===== config.mk =====
export PLATFORM = asap7
export DESIGN_NAME = imem_loader
export DESIGN_NICKNAME = d
export VERILOG_FILES = /design/src/rtl/imem_loader.sv
export SDC_FILE = /design/constraint.sdc
export NUM_CORES = 1
export LEC_CHECK = 0
export BUFFER_PORTS_ARGS = -buffer_cell BUFx2_ASAP7_75t_R
export CORE_ASPECT_RATIO = 1.25
export CORE_MARGIN = 1.5
export CORE_UTILIZATION = 45
export CORNER = BC
export DETAILED_ROUTE_END_ITERATION = 10
export PLACE_DENSITY = 0.63
export SYNTH_ARGS = -nofsm -noshare
export SYNTH_HDL_FRONTEND = slang
export SYNTH_SLANG_ARGS = --single-unit

===== constraint.sdc =====
# times in ps, capacitances in fF
create_clock -name clk -period 370 [get_ports clk]
set_input_delay 74 -clock clk [delete_from_list [all_inputs] [get_ports clk]]
set_output_delay 74 -clock clk [all_outputs]
set_load 5 [all_outputs]

===== src/rtl/imem_loader.sv =====
// Instruction memory loader: packs a little-endian byte stream into 32-bit words,
// writes them from address 0 upward and holds the core in reset while loading.
module imem_loader #(
    parameter int unsigned AW = 8,
    localparam int unsigned DW = 32
) (
    input  logic          clk,
    input  logic          rst,
    input  logic          start,
    input  logic [AW:0]   num_words,
    input  logic          byte_valid,
    input  logic [7:0]    byte_data,
    output logic          byte_ready,
    input  logic          abort,
    output logic          mem_we,
    output logic [AW-1:0] mem_waddr,
    output logic [DW-1:0] mem_wdata,
    output logic          cpu_rst,
    output logic          busy,
    output logic          done,
    output logic          err,
    output logic [DW-1:0] chksum
);

    localparam logic [AW:0] CAPACITY = {1'b1, {AW{1'b0}}};

    typedef enum logic [1:0] {IDLE, RECV, WRITE, DONE} state_t;

    state_t        state_q, state_d;
    logic [1:0]    byte_cnt_q, byte_cnt_d;
    logic [AW:0]   word_cnt_q, word_cnt_d;
    logic [AW:0]   num_words_q, num_words_d;
    logic [23:0]   word_buf_q, word_buf_d;
    logic          mem_we_q, mem_we_d;
    logic [AW-1:0] mem_waddr_q, mem_waddr_d;
    logic [DW-1:0] mem_wdata_q, mem_wdata_d;
    logic          cpu_rst_q, cpu_rst_d;
    logic          busy_q, busy_d;
    logic          done_q, done_d;
    logic          err_q, err_d;
    logic [DW-1:0] chksum_q, chksum_d;
    logic [AW:0]   word_cnt_inc;
    logic [DW-1:0] full_word;

    // Ready depends on state alone so the sender never sees a combinational loop.
    assign byte_ready = (state_q == RECV);

    always_comb begin
        state_d      = state_q;
        byte_cnt_d   = byte_cnt_q;
        word_cnt_d   = word_cnt_q;
        num_words_d  = num_words_q;
        word_buf_d   = word_buf_q;
        mem_we_d     = 1'b0;
        mem_waddr_d  = mem_waddr_q;
        mem_wdata_d  = mem_wdata_q;
        err_d        = 1'b0;
        chksum_d     = chksum_q;
        word_cnt_inc = word_cnt_q + (AW+1)'(1);
        full_word    = {byte_data, word_buf_q};

        case (state_q)
            IDLE: begin
                if (start) begin
                    if (num_words > CAPACITY) begin
                        err_d = 1'b1;
                    end else begin
                        num_words_d = num_words;
                        chksum_d    = '0;
                        byte_cnt_d  = '0;
                        word_cnt_d  = '0;
                        state_d     = (num_words == '0) ? DONE : RECV;
                    end
                end
            end
            RECV: begin
                if (abort) begin
                    state_d    = IDLE;
                    err_d      = 1'b1;
                    byte_cnt_d = '0;
                end else if (byte_valid) begin
                    byte_cnt_d = byte_cnt_q + 2'd1;
                    case (byte_cnt_q)
                        2'd0: word_buf_d[7:0]   = byte_data;
                        2'd1: word_buf_d[15:8]  = byte_data;
                        2'd2: word_buf_d[23:16] = byte_data;
                        default: begin
                            // Write outputs are registered, so they are loaded on entry to WRITE.
                            state_d     = WRITE;
                            mem_we_d    = 1'b1;
                            mem_waddr_d = word_cnt_q[AW-1:0];
                            mem_wdata_d = full_word;
                            chksum_d    = chksum_q + full_word;
                        end
                    endcase
                end
            end
            WRITE: begin
                word_cnt_d = word_cnt_inc;
                if (abort) begin
                    state_d = IDLE;
                    err_d   = 1'b1;
                end else begin
                    state_d = (word_cnt_inc == num_words_q) ? DONE : RECV;
                end
            end
            DONE: begin
                state_d = IDLE;
            end
            default: begin
                state_d = IDLE;
            end
        endcase

        cpu_rst_d = (state_d != IDLE);
        busy_d    = (state_d != IDLE);
        done_d    = (state_d == DONE);
    end

    always_ff @(posedge clk) begin
        if (rst) begin
            state_q     <= IDLE;
            byte_cnt_q  <= '0;
            word_cnt_q  <= '0;
            num_words_q <= '0;
            word_buf_q  <= '0;
            mem_we_q    <= 1'b0;
            mem_waddr_q <= '0;
            mem_wdata_q <= '0;
            cpu_rst_q   <= 1'b0;
            busy_q      <= 1'b0;
            done_q      <= 1'b0;
            err_q       <= 1'b0;
            chksum_q    <= '0;
        end else begin
            state_q     <= state_d;
            byte_cnt_q  <= byte_cnt_d;
            word_cnt_q  <= word_cnt_d;
            num_words_q <= num_words_d;
            word_buf_q  <= word_buf_d;
            mem_we_q    <= mem_we_d;
            mem_waddr_q <= mem_waddr_d;
            mem_wdata_q <= mem_wdata_d;
            cpu_rst_q   <= cpu_rst_d;
            busy_q      <= busy_d;
            done_q      <= done_d;
            err_q       <= err_d;
            chksum_q    <= chksum_d;
        end
    end

    assign mem_we    = mem_we_q;
    assign mem_waddr = mem_waddr_q;
    assign mem_wdata = mem_wdata_q;
    assign cpu_rst   = cpu_rst_q;
    assign busy      = busy_q;
    assign done      = done_q;
    assign err       = err_q;
    assign chksum    = chksum_q;

endmodule


# Word-level counts from Yosys, hierarchy flattened

Cells that the tools add are included.

Bits in registers: 122
Bits in latches: 0
Memory bits (writable): 0
ROM bits: 0
Bits of input ports: 22
Output and inout port bits: 78
Logic and storage cells: 81
Memories kept: 0

$add $sub $neg: 3
Multipliers: 0
Div/mod/pow operators: 0
$lt $le $gt $ge: 1
Eq/ne operators: 13
Shift operators: 0
Muxes and demuxes: 28
Bitwise gates (word level): 5
Reductions and logical operators: 17

Operators by type and width:

| kind                                                                    | count |
|---|---|
| 32-bit two-way mux                                                      | 5 |
| 32-bit one-hot mux with 2 select lines                                  | 1 |
| 32-bit adder                                                            | 1 |
| 2-bit two-way mux                                                       | 12 |
| 4-bit AND reduction                                                     | 5 |
| 9-bit two-way mux                                                       | 2 |
| 9-bit one-hot mux with 2 select lines                                   | 1 |
| 2-bit inequality test, second input constant                            | 5 |
| 9-bit by 1-bit adder with 9-bit output, second input constant           | 1 |
| 9-bit == test                                                           | 1 |
| 9-bit greater-than comparator, second input constant                    | 1 |
| 9-bit zero test                                                         | 1 |
| 2-bit == test, second input constant                                    | 4 |
| 2-bit one-hot mux with 4 select lines                                   | 1 |
| 3-bit AND reduction                                                     | 2 |
| 6-bit AND reduction                                                     | 1 |
| 2-bit nonzero test                                                      | 3 |
| 1-bit NOT                                                               | 5 |
| 2-bit by 1-bit == test with 1-bit output, second input constant         | 2 |
| 2-bit zero test                                                         | 2 |
| 1-bit two-way mux                                                       | 4 |
| 2-bit one-hot mux with 2 select lines                                   | 1 |
| 4-bit OR reduction                                                      | 1 |
| 3-bit by 2-bit inequality test with 1-bit output, second input constant | 1 |
| other kinds (4)                                                         | 4 |

# Logic depth before layout (Yosys ltp)

Gate-level depths: netlist (run 1).

Word-level depth: 7
Depth in mapped cells: 11
Mapped depth without buffers: 11

# Least setup slack after synthesis (run 1)

OpenSTA, ideal clock, no wires.

Path type: register to register
Start point: reg chksum_q[1] (netlist: chksum[1])
End point: reg chksum_q[24] (netlist: chksum[24])
Library setup time: 15.2 ps
Arrival: 281.6 ps
Data required time: 354.8 ps
Path slack: 73.2 ps
Stages on the path, launching flop included: 12
Buffers on the path: 0
Period minus slack after synthesis: 296.8 ps
Cell sequence: DFFHQNx1 INVx1 FAx1 MAJx2 MAJx2 NOR3x1 OR2x2 AO221x1 OR4x1 AND5x1 AND3x1 AO21x1

Longest elaborated chain between the ends: 5

RTL lines:

| item                                   | line | source |
|---|---|---|
| start: declaration                     | 41   | `logic [DW-1:0] chksum_q, chksum_d;` |
| start signal: assignment               | 148  | `chksum_q <= chksum_d;` |
| 32-bit adder                           | 93   | `chksum_d = chksum_q + full_word;` |
| 32-bit two-way mux                     | 83   | `case (byte_cnt_q)` |
| 32-bit two-way mux                     | 81   | `end else if (byte_valid) begin` |
| 32-bit two-way mux                     | 77   | `if (abort) begin` |
| 32-bit one-hot mux with 2 select lines | 62   | `case (state_q)` |

Every way passes these cells. The select of a mux whose other input is x is not followed.
A chain may end at the register's enable or synchronous reset.

# Worst setup path after layout (run 1)

Start point: reg word_buf_q[0]
End point: reg chksum_q[24] (netlist: chksum[24])

Longest elaborated chain between the ends: 5

RTL lines:

| item                                   | line | source |
|---|---|---|
| start: declaration                     | 33   | `logic [23:0] word_buf_q, word_buf_d;` |
| start signal: assignment               | 140  | `word_buf_q <= word_buf_d;` |
| 32-bit adder                           | 93   |  |
| 32-bit two-way mux                     | 83   |  |
| 32-bit two-way mux                     | 81   |  |
| 32-bit two-way mux                     | 77   |  |
| 32-bit one-hot mux with 2 select lines | 62   |  |

Every way passes these cells. The select of a mux whose other input is x is not followed.

==> metrics, run 1 <==
outcome finished, final reports clean; die height roughly 21 um; crit path kind reg -> reg; syn_area_per_cell 0.122 um2; Critical Path End Type flop; Setup TNS Final 0 ps; drt wl/cell ~2.3 um; post-layout min period 299 ps; Vias/cell 7.29; Synth-to-Final Area Change 11.2%; CTS tree done; DRC viols 0; CTS root buf BUFx4; worst hold slack 30.9 ps; worst hold path class in -> reg; Overall Global Routing Usage 0.0889; most frequent cells in the layout INVx1 (125), DFFHQNx1 (122), BUFx2 (99), NAND2x1 (93), OA211x2 (88); routed via count 8569; Netlist cell types 38; Syn Inst Count 962; Reg area 35.6 um2; # Max-Cap Violations 0; nets 1053; DP HPWL 2.03 mm; Req. time, crit path 424 ps; n_diodes 0; H-tree depth 4; final hold viol count 0; fill count 1400; area of the multi-input gates approximately 72 um2; crit path max fanout 4; crit start category flop; routability congestion estimate 0.578; R2R Setup Slk 71 ps; Post-Syn Area 117 um2; Die ar. 367 um2; post_cts resized 0; Clk Latency, worst-skew pair roughly 64 ps; Power Density 9250 nW/um2; crit path DAT 353 ps; Ys Warns 1; width of the die 17.4 um; Detailed Route Iter0 Violations 164; register area share after synthesis 0.303; # IOs 100; RSZ-0062 raised after global routing no; Post-CTS Setup Bufs 0; Max VDD drop 3.49 mV; first drt pass iteration count 6; final wirelength 2.68 mm; number of global-route vias before repair between 8000 and 9000; most common cell after layout, fill and taps aside INVx1; hold buffer count at CTS 0; number of synthesized register bits roughly 120; Clock Path Buffers 2; share of layout cells above drive strength 1 0.437; largest net degree at the start of global routing 62; FF-to-FF End chksum[24]; Fmax between 3000 and 4000 MHz; worst r2r path cells 11; Final period util 0.809; Worst-path clk slew ~12 ps; worst hold path stage count 2; hold path endpoint num_words_q[4]; Final setup viols 0; static leakage 0.0913 uW; Starting Density 0.457; CTS Buf Count 17; FP Rows 66; FF-to-FF Start word_buf_q[0]; Worst Hold Launch num_words[4]; max_slew headroom 0.489; clock skew 5.00 ps; Post-DRT Antenna Nets 0; first-pass GRT wire length 4.15 mm; port buffer count 99; Synthesized Nets between 900 and 1000; grt total ovfl 0; Clock Sinks 122; placeable core area 257 um2; Worst-Margin Slew 164 ps; fin. max-slew vios 0
==> cell usage after synthesis, drive strengths merged <==
library cell / number / area (um2)
INV: 126 / 5.51
DFFHQN: 122 / 35.6
NAND2: 93 / 8.14
OA211: 88 / 10.3
BUF: 63 / 4.74
OA21: 60 / 6.12
NOR2: 45 / 3.94
AO21: 44 / 3.85
OR3: 41 / 3.63
XNOR2: 38 / 6.11
AND2: 30 / 2.62
OR2: 29 / 2.54
XOR2: 29 / 4.65
AND3: 27 / 2.36
MAJ: 23 / 3.02
AOI21: 18 / 2.10
OAI21: 18 / 2.10
NOR3: 10 / 1.60
AND4: 8 / 0.816
OR4: 8 / 0.816
OA31: 7 / 1.53
AOI211: 5 / 0.875
AO221: 4 / 0.583
AO32: 4 / 0.467
NAND3: 4 / 0.642
OAI22: 4 / 0.583
AND5: 3 / 0.350
OR5: 3 / 0.350
AO211: 2 / 0.467
AOI221: 1 / 0.204
AOI22: 1 / 0.146
FA: 1 / 0.204
OA222: 1 / 0.175
OA22: 1 / 0.146
OA33: 1 / 0.146
==> power breakdown <==
| group | internal (uW) | switching (uW) |
|---|---|---|
| sequential | 504 | 5.55 |
| clock | 388 | 226 |
| combinational | 37.1 | 46.0 |
| total | 929 | 277 |
==> layer usage <==
layer,routed length [um],track usage
M4,188,0.0262
M6,0,0
M3,1380,0.191
M7,0,0
M5,81,0.0234
M2,1040,0.188
==> state kept, by name, indices dropped and copies added (netlist names) <==
register	count
num_words_q	9
busy	1
mem_wdata	32
byte_cnt_q	2
done	1
word_buf_q	24
state_q	2
mem_waddr	8
mem_we	1
word_cnt_q	9
chksum	32
err	1
==> layout make-up <==
type                            count  share of cell area
Multi-Input combinational cell    651               0.548
Tap cell                          132              0.0295
Clock inverter                      6             0.00402
Clock buffer                       26              0.0390
Inverter                          126              0.0424
Sequential cell                   122               0.273
Timing Repair Buffer              112              0.0640
==> critical path, stage by stage (launching register included) <==
cell and delay (ps):
DFFHQNx1 47, NOR2x1 15, FAx1 22, MAJx2 25, MAJx2 24, NOR3x1 17
OR2x2 22, AO221x1 33, OR4x1 17, AND5x1 32, AND3x1 19, AO21x1 12
==> stage by stage <==
step	std cells	power [uW]	cell area, um2	utilization	setup slack, ps
3_3_place_gp	1143	608	125	0.486	50.3
6_report	1175	1210	130	0.508	70.6
5_1_grt	1175	1230	130	0.508	61.1
2_1_floorplan	962	594	117	-	73.2
3_5_place_dp	1143	608	125	0.486	48.5
4_1_cts	1175	1210	130	0.508	74.6
==> worst max-delay path by stage <==
stage	end	slack [ps]	start
floorplan	chksum[24]	73	chksum[1]
global placement	chksum[0]	50	num_words[6]
detailed placement	chksum[0]	49	num_words[6]
CTS	chksum[24]	75	word_buf_q[0]
global route	chksum[24]	61	word_buf_q[0]
finish	chksum[24]	71	word_buf_q[0]
==> kinds of logic after synthesis <==
kind of cell	share of synthesized area
adders and majority gates	0.0275
and+or+nand+nor	0.237
buffers and inverters	0.0873
xor gates and xnor gates	0.0917
DFF	0.303
AOI/OAI and AO/OA	0.254
(Power assumes the default switching activity.)
==> inputs of run 2 (changes only) <==
--- a/config.mk
+++ b/config.mk
@@ -5,6 +5,7 @@
 export SDC_FILE = /design/constraint.sdc
 export NUM_CORES = 1
 export LEC_CHECK = 0
+export ABC_AREA = 1
 export BUFFER_PORTS_ARGS = -buffer_cell BUFx2_ASAP7_75t_R
 export CORE_ASPECT_RATIO = 1.25
 export CORE_MARGIN = 1.5
==> constraint.sdc (replaced) <==
# times in ps, capacitances in fF
create_clock -name clk -period 290 [get_ports clk]
set_input_delay 58 -clock clk [delete_from_list [all_inputs] [get_ports clk]]
set_output_delay 58 -clock clk [all_outputs]
set_load 5 [all_outputs]
==> run 2 against run 1 <==
Compared with the run above:
- sequential share of layout area fell by 0.92 points
- count of clock-buffer cells in the layout rose by 2
- sequential power rose by 27%
- worst setup slack got worse by 27 ps
- final cell count rose by 8.1%
- total power rose by 32%
- critical path type unchanged
- largest cell class unchanged
==> metrics, run 2 <==
outcome finished, final reports clean; Ys Warns 1 (unchanged); Setup TNS Final 0 ps (unchanged); final hold viol count 0 (unchanged); crit path DAT 297 ps (-56 ps); synth top area cells DFFHQNx1 (30%), OA21x2 (11%), INVx1 (7.3%); fill count 1503 (+7.4%); width of the die 17.6 um (+0.92%); Post-synth ARST share 0 (unchanged); Max VDD drop 4.46 mV (+28%); share of layout cells above drive strength 1 0.374 (-0.0631); n_diodes 0 (unchanged); drt wl/cell 2.09 um (-8.6%); DRC viols 0 (unchanged); Detailed Route Iter0 Violations 132 (-20%); hold buffer count at CTS 0 (unchanged); Req. time, crit path 340 ps (-84 ps); CTS root buf BUFx4; Vias/cell 6.70 (-8.1%); Fmax 4050 MHz (+21%); first drt pass iteration count 4 (-2); most frequent cells in the layout INVx1 (200), OA21x2 (127), DFFHQNx1 (122), BUFx2 (102), NOR2x1 (95); Post-synth top flop DFFHQNx1; routability congestion estimate 0.587 (+1.5%); post-synthesis compound-gate area fraction 0.299 (+0.0451); register area share after synthesis 0.296 (-0.00663); routed via count 8509 (-0.70%); Syn Inst Count 1033 (+7.4%); Setup WS pre-CTS 39.1 ps (-9.40 ps); clock skew 4.61 ps (-0.386 ps); placeable core area 264 um2 (+2.7%); Worst-path clk slew 12 ps (about the same); largest net degree at the start of global routing 34 (-45%); worst hold path class in -> reg; Netlist cell types 37 (-2.6%); Starting Density 0.455 (-0.00187); FP Rows 67 (+1.5%); crit path max fanout 4 (unchanged); wl on M2 1.06 mm (+1.9%); Synthesized Nets 1056 (+7.2%); nets 1146 (+8.8%); H-tree depth 4 (unchanged); number of synthesized register bits 122 (unchanged); die height 21.3 um (+0.95%); port buffer count 99 (unchanged); Post-Syn Area 120 um2 (+2.2%); Critical Path End Type flop; syn_area_per_cell 0.116 um2 (-4.8%); post_cts resized 0 (unchanged); M3 wire length 1.31 mm (-4.9%); Clock Path Buffers 2 (unchanged); Final setup viols 0 (unchanged); Overall Global Routing Usage 0.0872 (-0.00167); static leakage 0.0948 uW (+3.8%); dominant combinational cell family by area after synthesis compound AO/OA/AOI/OAI gates; most common cell after layout, fill and taps aside INVx1; final wirelength 2.65 mm (-1.2%); XOR/XNOR share of the synthesized area 0.0790 (-0.0127); post-synth top area share 0.296 (-0.00663); max_slew headroom 0.664 (+0.175); crit path kind reg -> reg; Final period util 0.851 (+0.0421); Clk Latency, worst-skew pair 64 ps (about the same); Detail Route M4 WL 215 um (+14%); crit start category flop; Post-DRT Antenna Nets 0 (unchanged); number of global-route vias before repair 7871 (-2.4%); Post-synth top cells INVx1 (201), OA21x2 (127), DFFHQNx1 (122); # Max-Cap Violations 0 (unchanged); CTS tree done; post-layout min period 247 ps (-52.5 ps); fin. max-slew vios 0 (unchanged); Clock Sinks 122 (unchanged); Post-CTS Setup Bufs 0 (unchanged); simple-gate share of the synthesized area 0.211 (-0.0260); Die ar. 374 um2 (+1.9%); first-pass GRT wire length 4.09 mm (-1.5%); RSZ-0062 raised after global routing no; worst hold slack 9.49 ps (-21.4 ps); Power Density 11800 nW/um2 (+27%); Worst-Margin Slew 108 ps (-56.0 ps); DP HPWL 2.10 mm (+3.2%); # IOs 100 (unchanged); CTS Buf Count 17 (unchanged); Final WS setup 43.1 ps (-27.5 ps); area leader, netlist DFFHQNx1; Synth-to-Final Area Change 12.5%; most common cell in the netlist INVx1; grt total ovfl 0 (unchanged); fraction of the mapped netlist area in adder cells 0.0115 (-0.0159)
==> run 2: changes by cell type in the layout (fill, tap and decap cells not counted), sizes merged, moves of 10 or more <==
| cell | before | now |
|---|---|---|
| OAI21 | 18 | 63 |
| NOR2 | 45 | 99 |
| INV | 132 | 206 |
| XOR2 | 29 | 47 |
| OA21 | 60 | 127 |
| AOI21 | 18 | 75 |
| OR3 | 41 | 1 |
| AND2 | 30 | 42 |
| AND3 | 27 | 17 |
| AO21 | 44 | 28 |
| MAJ | 23 | 9 |
| OR2 | 29 | 3 |
| OA211 | 88 | 31 |
| XNOR2 | 38 | 12 |
==> run 2: critical path, stage by stage, from the launching register on <==
cell	delay, ps
DFFHQNx1	50
INVx1	25
FAx1	34
NOR2x1	18
OAI21x1	16
OAI21x1	17
AOI21x1	21
OAI21x1	15
AOI21x1	13
OAI21x1	11
AOI21x1	9
==> run 2: kinds of logic after synthesis <==
group                      Yosys count
AOI/OAI and AO/OA                  329
and+or+nand+nor                    271
buffers and inverters              242
DFF                                122
xor gates and xnor gates            59
adders and majority gates           10
==> run 2: worst paths after layout <==
| path | from | to | slack (ps) | cells past startpoint |
|---|---|---|---|---|
| worst max-delay path | chksum[1] | chksum[22] | 43 | 10 |
| worst min-delay path | num_words[2] | num_words_q[2] | 9 | 2 |
| worst max register to register | chksum[1] | chksum[22] | 43 | 10 |
| worst min register to register | chksum[31] | chksum[31] | 52 | 3 |
==> run 2: report_power, final <==
| part | switching (uW) | internal [uW] |
|---|---|---|
| sequential | 4.52 | 643 |
| combinational | 61.1 | 35.2 |
| clock | 291 | 558 |
==> run 2: final cells by class <==
class,count,area (um2),share of cell area
Clock inverter,4,0.408,0.00302
Clock buffer,28,5.72,0.0423
Inverter,202,8.86,0.0656
Timing Repair Buffer,111,8.56,0.0634
Sequential cell,122,35.6,0.263
Tap cell,134,3.91,0.0289
Multi-Input combinational cell,669,72.0,0.533
==> run 2: through the flow <==
step / utilization / instances / cell area [um2] / power (uW)
after detailed placement: 0.489 / 1238 / 129 / 763
after global placement: 0.489 / 1238 / 129 / 763
after global routing: 0.512 / 1270 / 135 / 1630
after CTS: 0.512 / 1270 / 135 / 1600
after floorplan: - / 1033 / 120 / 744
final: 0.512 / 1270 / 135 / 1590
==> run 2: metal layers <==
layer	part of all wire	vias to the layer above	track usage
M1	-	3455	-
M2	0.40	4656	0.194
M3	0.49	326	0.175
M4	0.081	72	0.0313
M5	0.026	0	0.0235
M6	0	0	0
M7	0	-	0
==> inputs of run 3 (changes only) <==
--- a/config.mk
+++ b/config.mk
@@ -5,7 +5,6 @@
 export SDC_FILE = /design/constraint.sdc
 export NUM_CORES = 1
 export LEC_CHECK = 0
-export ABC_AREA = 1
 export BUFFER_PORTS_ARGS = -buffer_cell BUFx2_ASAP7_75t_R
 export CORE_ASPECT_RATIO = 1.25
 export CORE_MARGIN = 1.5
==> run 3 against run 2 <==
Compared with the run above:
- utilization increased by 0.89 points
- maximum frequency decreased by 12%
- sequential cell count unchanged
- worst hold slack improved by 6.8 ps
- routed wire length increased by 1.9%
- critical endpoint is now chksum[20]
- largest power group unchanged
==> metrics, run 3 (synthesized netlist as in run 1, its figures left out) <==
Clk Latency, worst-skew pair 63 ps (about the same); # IOs 100 (unchanged); width of the die 17.4 um (-0.91%); crit path DAT 333 ps (+36 ps); Max VDD drop 4.25 mV (-4.7%); Fmax 3580 MHz (-12%); outcome finished, final reports clean; fill count 1396 (-7.1%); first drt pass iteration count 4 (unchanged); M2 Track Usage GR 0.183 (-0.0110); crit path kind reg -> reg; Worst-Margin Slew 85.5 ps (-22.1 ps); most frequent cells in the layout INVx1 (124), DFFHQNx1 (122), BUFx2 (101), NAND2x1 (93), OA211x2 (88); Vias/cell 7.23 (+7.9%); Req. time, crit path 343 ps (+3 ps); Setup TNS Final 0 ps (unchanged); n_diodes 0 (unchanged); CTS tree done; FP Rows 66 (-1.5%); grt total ovfl 0 (unchanged); crit path max fanout 3 (-1); CTS root buf BUFx4; Die ar. 367 um2 (-1.9%); Power Density 11500 nW/um2 (-2.7%); static leakage 0.0967 uW (+2.0%); fin. max-slew vios 0 (unchanged); clock skew 3.94 ps (-0.678 ps); share of layout cells above drive strength 1 0.457 (+0.0832); number of global-route vias before repair 8125 (+3.2%); # Max-Cap Violations 0 (unchanged); Starting Density 0.457 (+0.00187); CTS Buf Count 17 (unchanged); Final setup viols 0 (unchanged); cell family with most CP delay adder cells; RSZ-0062 raised after global routing no; Detailed Route Iter0 Violations 182 (+38%); post-layout min period 280 ps (+32.7 ps); crit-path cells INVx1 -> FAx1 -> MAJx2 -> MAJx2 -> NOR3x1 -> OR2x2 -> AO221x2 -> BUFx3 -> AO21x1 -> XOR2x2 -> AOI22x1 -> NOR2x1; die height 21.1 um (-0.95%); Final Util 0.521 (+0.00894); Clock Path Buffers 2 (unchanged); first-pass GRT wire length 4.13 mm (+0.78%); Post-DRT Antenna Nets 0 (unchanged); routability congestion estimate 0.584 (-0.48%); Clock Sinks 122 (unchanged); Synth-to-Final Area Change 14.0%; M4 Use GR 0.0230 (-0.00833); routed via count 8749 (+2.8%); Worst-path clk slew 11 ps (about the same); placeable core area 257 um2 (-2.6%); crit start category flop; critical path buffer and inverter count 2 (+1); most common cell after layout, fill and taps aside INVx1; port buffer count 99 (unchanged); H-tree depth 4 (unchanged); largest net degree at the start of global routing 50 (+47%); placed insts 1179 (-4.8%); Critical Path End Type flop; Worst path slowest cell DFFHQNx1; nets 1089 (-5.0%); worst hold path class in -> reg; final hold viol count 0 (unchanged); max_slew headroom 0.733 (+0.0690); final wirelength 2.70 mm (+1.9%); drt wl/cell 2.23 um (+7.0%); Overall Global Routing Usage 0.0884 (+0.00120); crit-path max cell delay 40 ps (-10 ps); Final period util 0.964 (+0.113); Finished Layout Cells 1210 (-4.7%); DP HPWL 2.08 mm (-1.0%); DRC viols 0 (unchanged); GR Layer Usage M3 0.198 (+0.0222); GR peak layer M3; CP most frequent cell MAJx2
[run 3: changes by cell type in the layout (fill, tap and decap cells not counted), sizes merged, moves of 18 or more]
cell,change
INV,-78
OAI21,-45
OR3,+40
OA21,-67
OR2,+26
BUF,+38
AOI21,-57
NOR2,-54
XOR2,-18
OA211,+57
XNOR2,+26
[run 3: cell type report]
class,count,area [um2],area share
clock buffer,29,5.35,0.0400
clock inverter,2,0.175,0.00131
inverter,126,5.54,0.0414
multi-input combinational,651,71.6,0.535
sequential,122,35.6,0.266
tap,132,3.85,0.0288
timing repair buffer,148,11.8,0.0881
[run 3: worst paths after layout]
kind	start	endpoint	slack, ps	cells past startpoint
worst max-delay path	word_buf_q[1]	chksum[20]	10	12
worst min-delay path	num_words[4]	num_words_q[4]	16	2
worst max register to register	word_buf_q[1]	chksum[20]	10	12
worst min register to register	chksum[31]	chksum[31]	36	1
[run 3: per-layer routing]
layer | up-vias | routed length (um)
M7 | - | 0
M6 | 0 | 0
M5 | 0 | 67
M4 | 78 | 185
M3 | 388 | 1440
M2 | 4825 | 1010
M1 | 3458 | -
[run 3: power breakdown]
| group | total, uW | internal (uW) | switching, uW |
|---|---|---|---|
| clock | 775 | 503 | 272 |
| sequential | 651 | 644 | 6.90 |
| combinational | 110 | 50.1 | 59.6 |
[run 3: repair_timing]
item,in CTS,in global routing
setup endpoints to repair,0,3
hold buffers,0,0
resized for setup,0,1
setup buffers,0,0
[run 3: worst reg2reg max path, stage delays in order (launching register included)]
cell and delay, ps:
DFFHQNx1 40, INVx1 14, FAx1 24, MAJx2 22, MAJx2 22, NOR3x1 17
OR2x2 23, AO221x2 31, BUFx3 17, AO21x1 16, XOR2x2 25, AOI22x1 10
NOR2x1 10
[run 3: through the flow]
step           power [uW]  cell area, um2  hold slack [ps]  worst slack [ps]
6_report             1540             134             16.2              10.4
5_1_grt              1570             134             12.7              1.41
4_1_cts              1540             134             13.6              7.33
3_5_place_dp          780             128             34.9              5.48
3_3_place_gp          780             128             35.2              7.60
2_1_floorplan         758             117             34.0              3.74
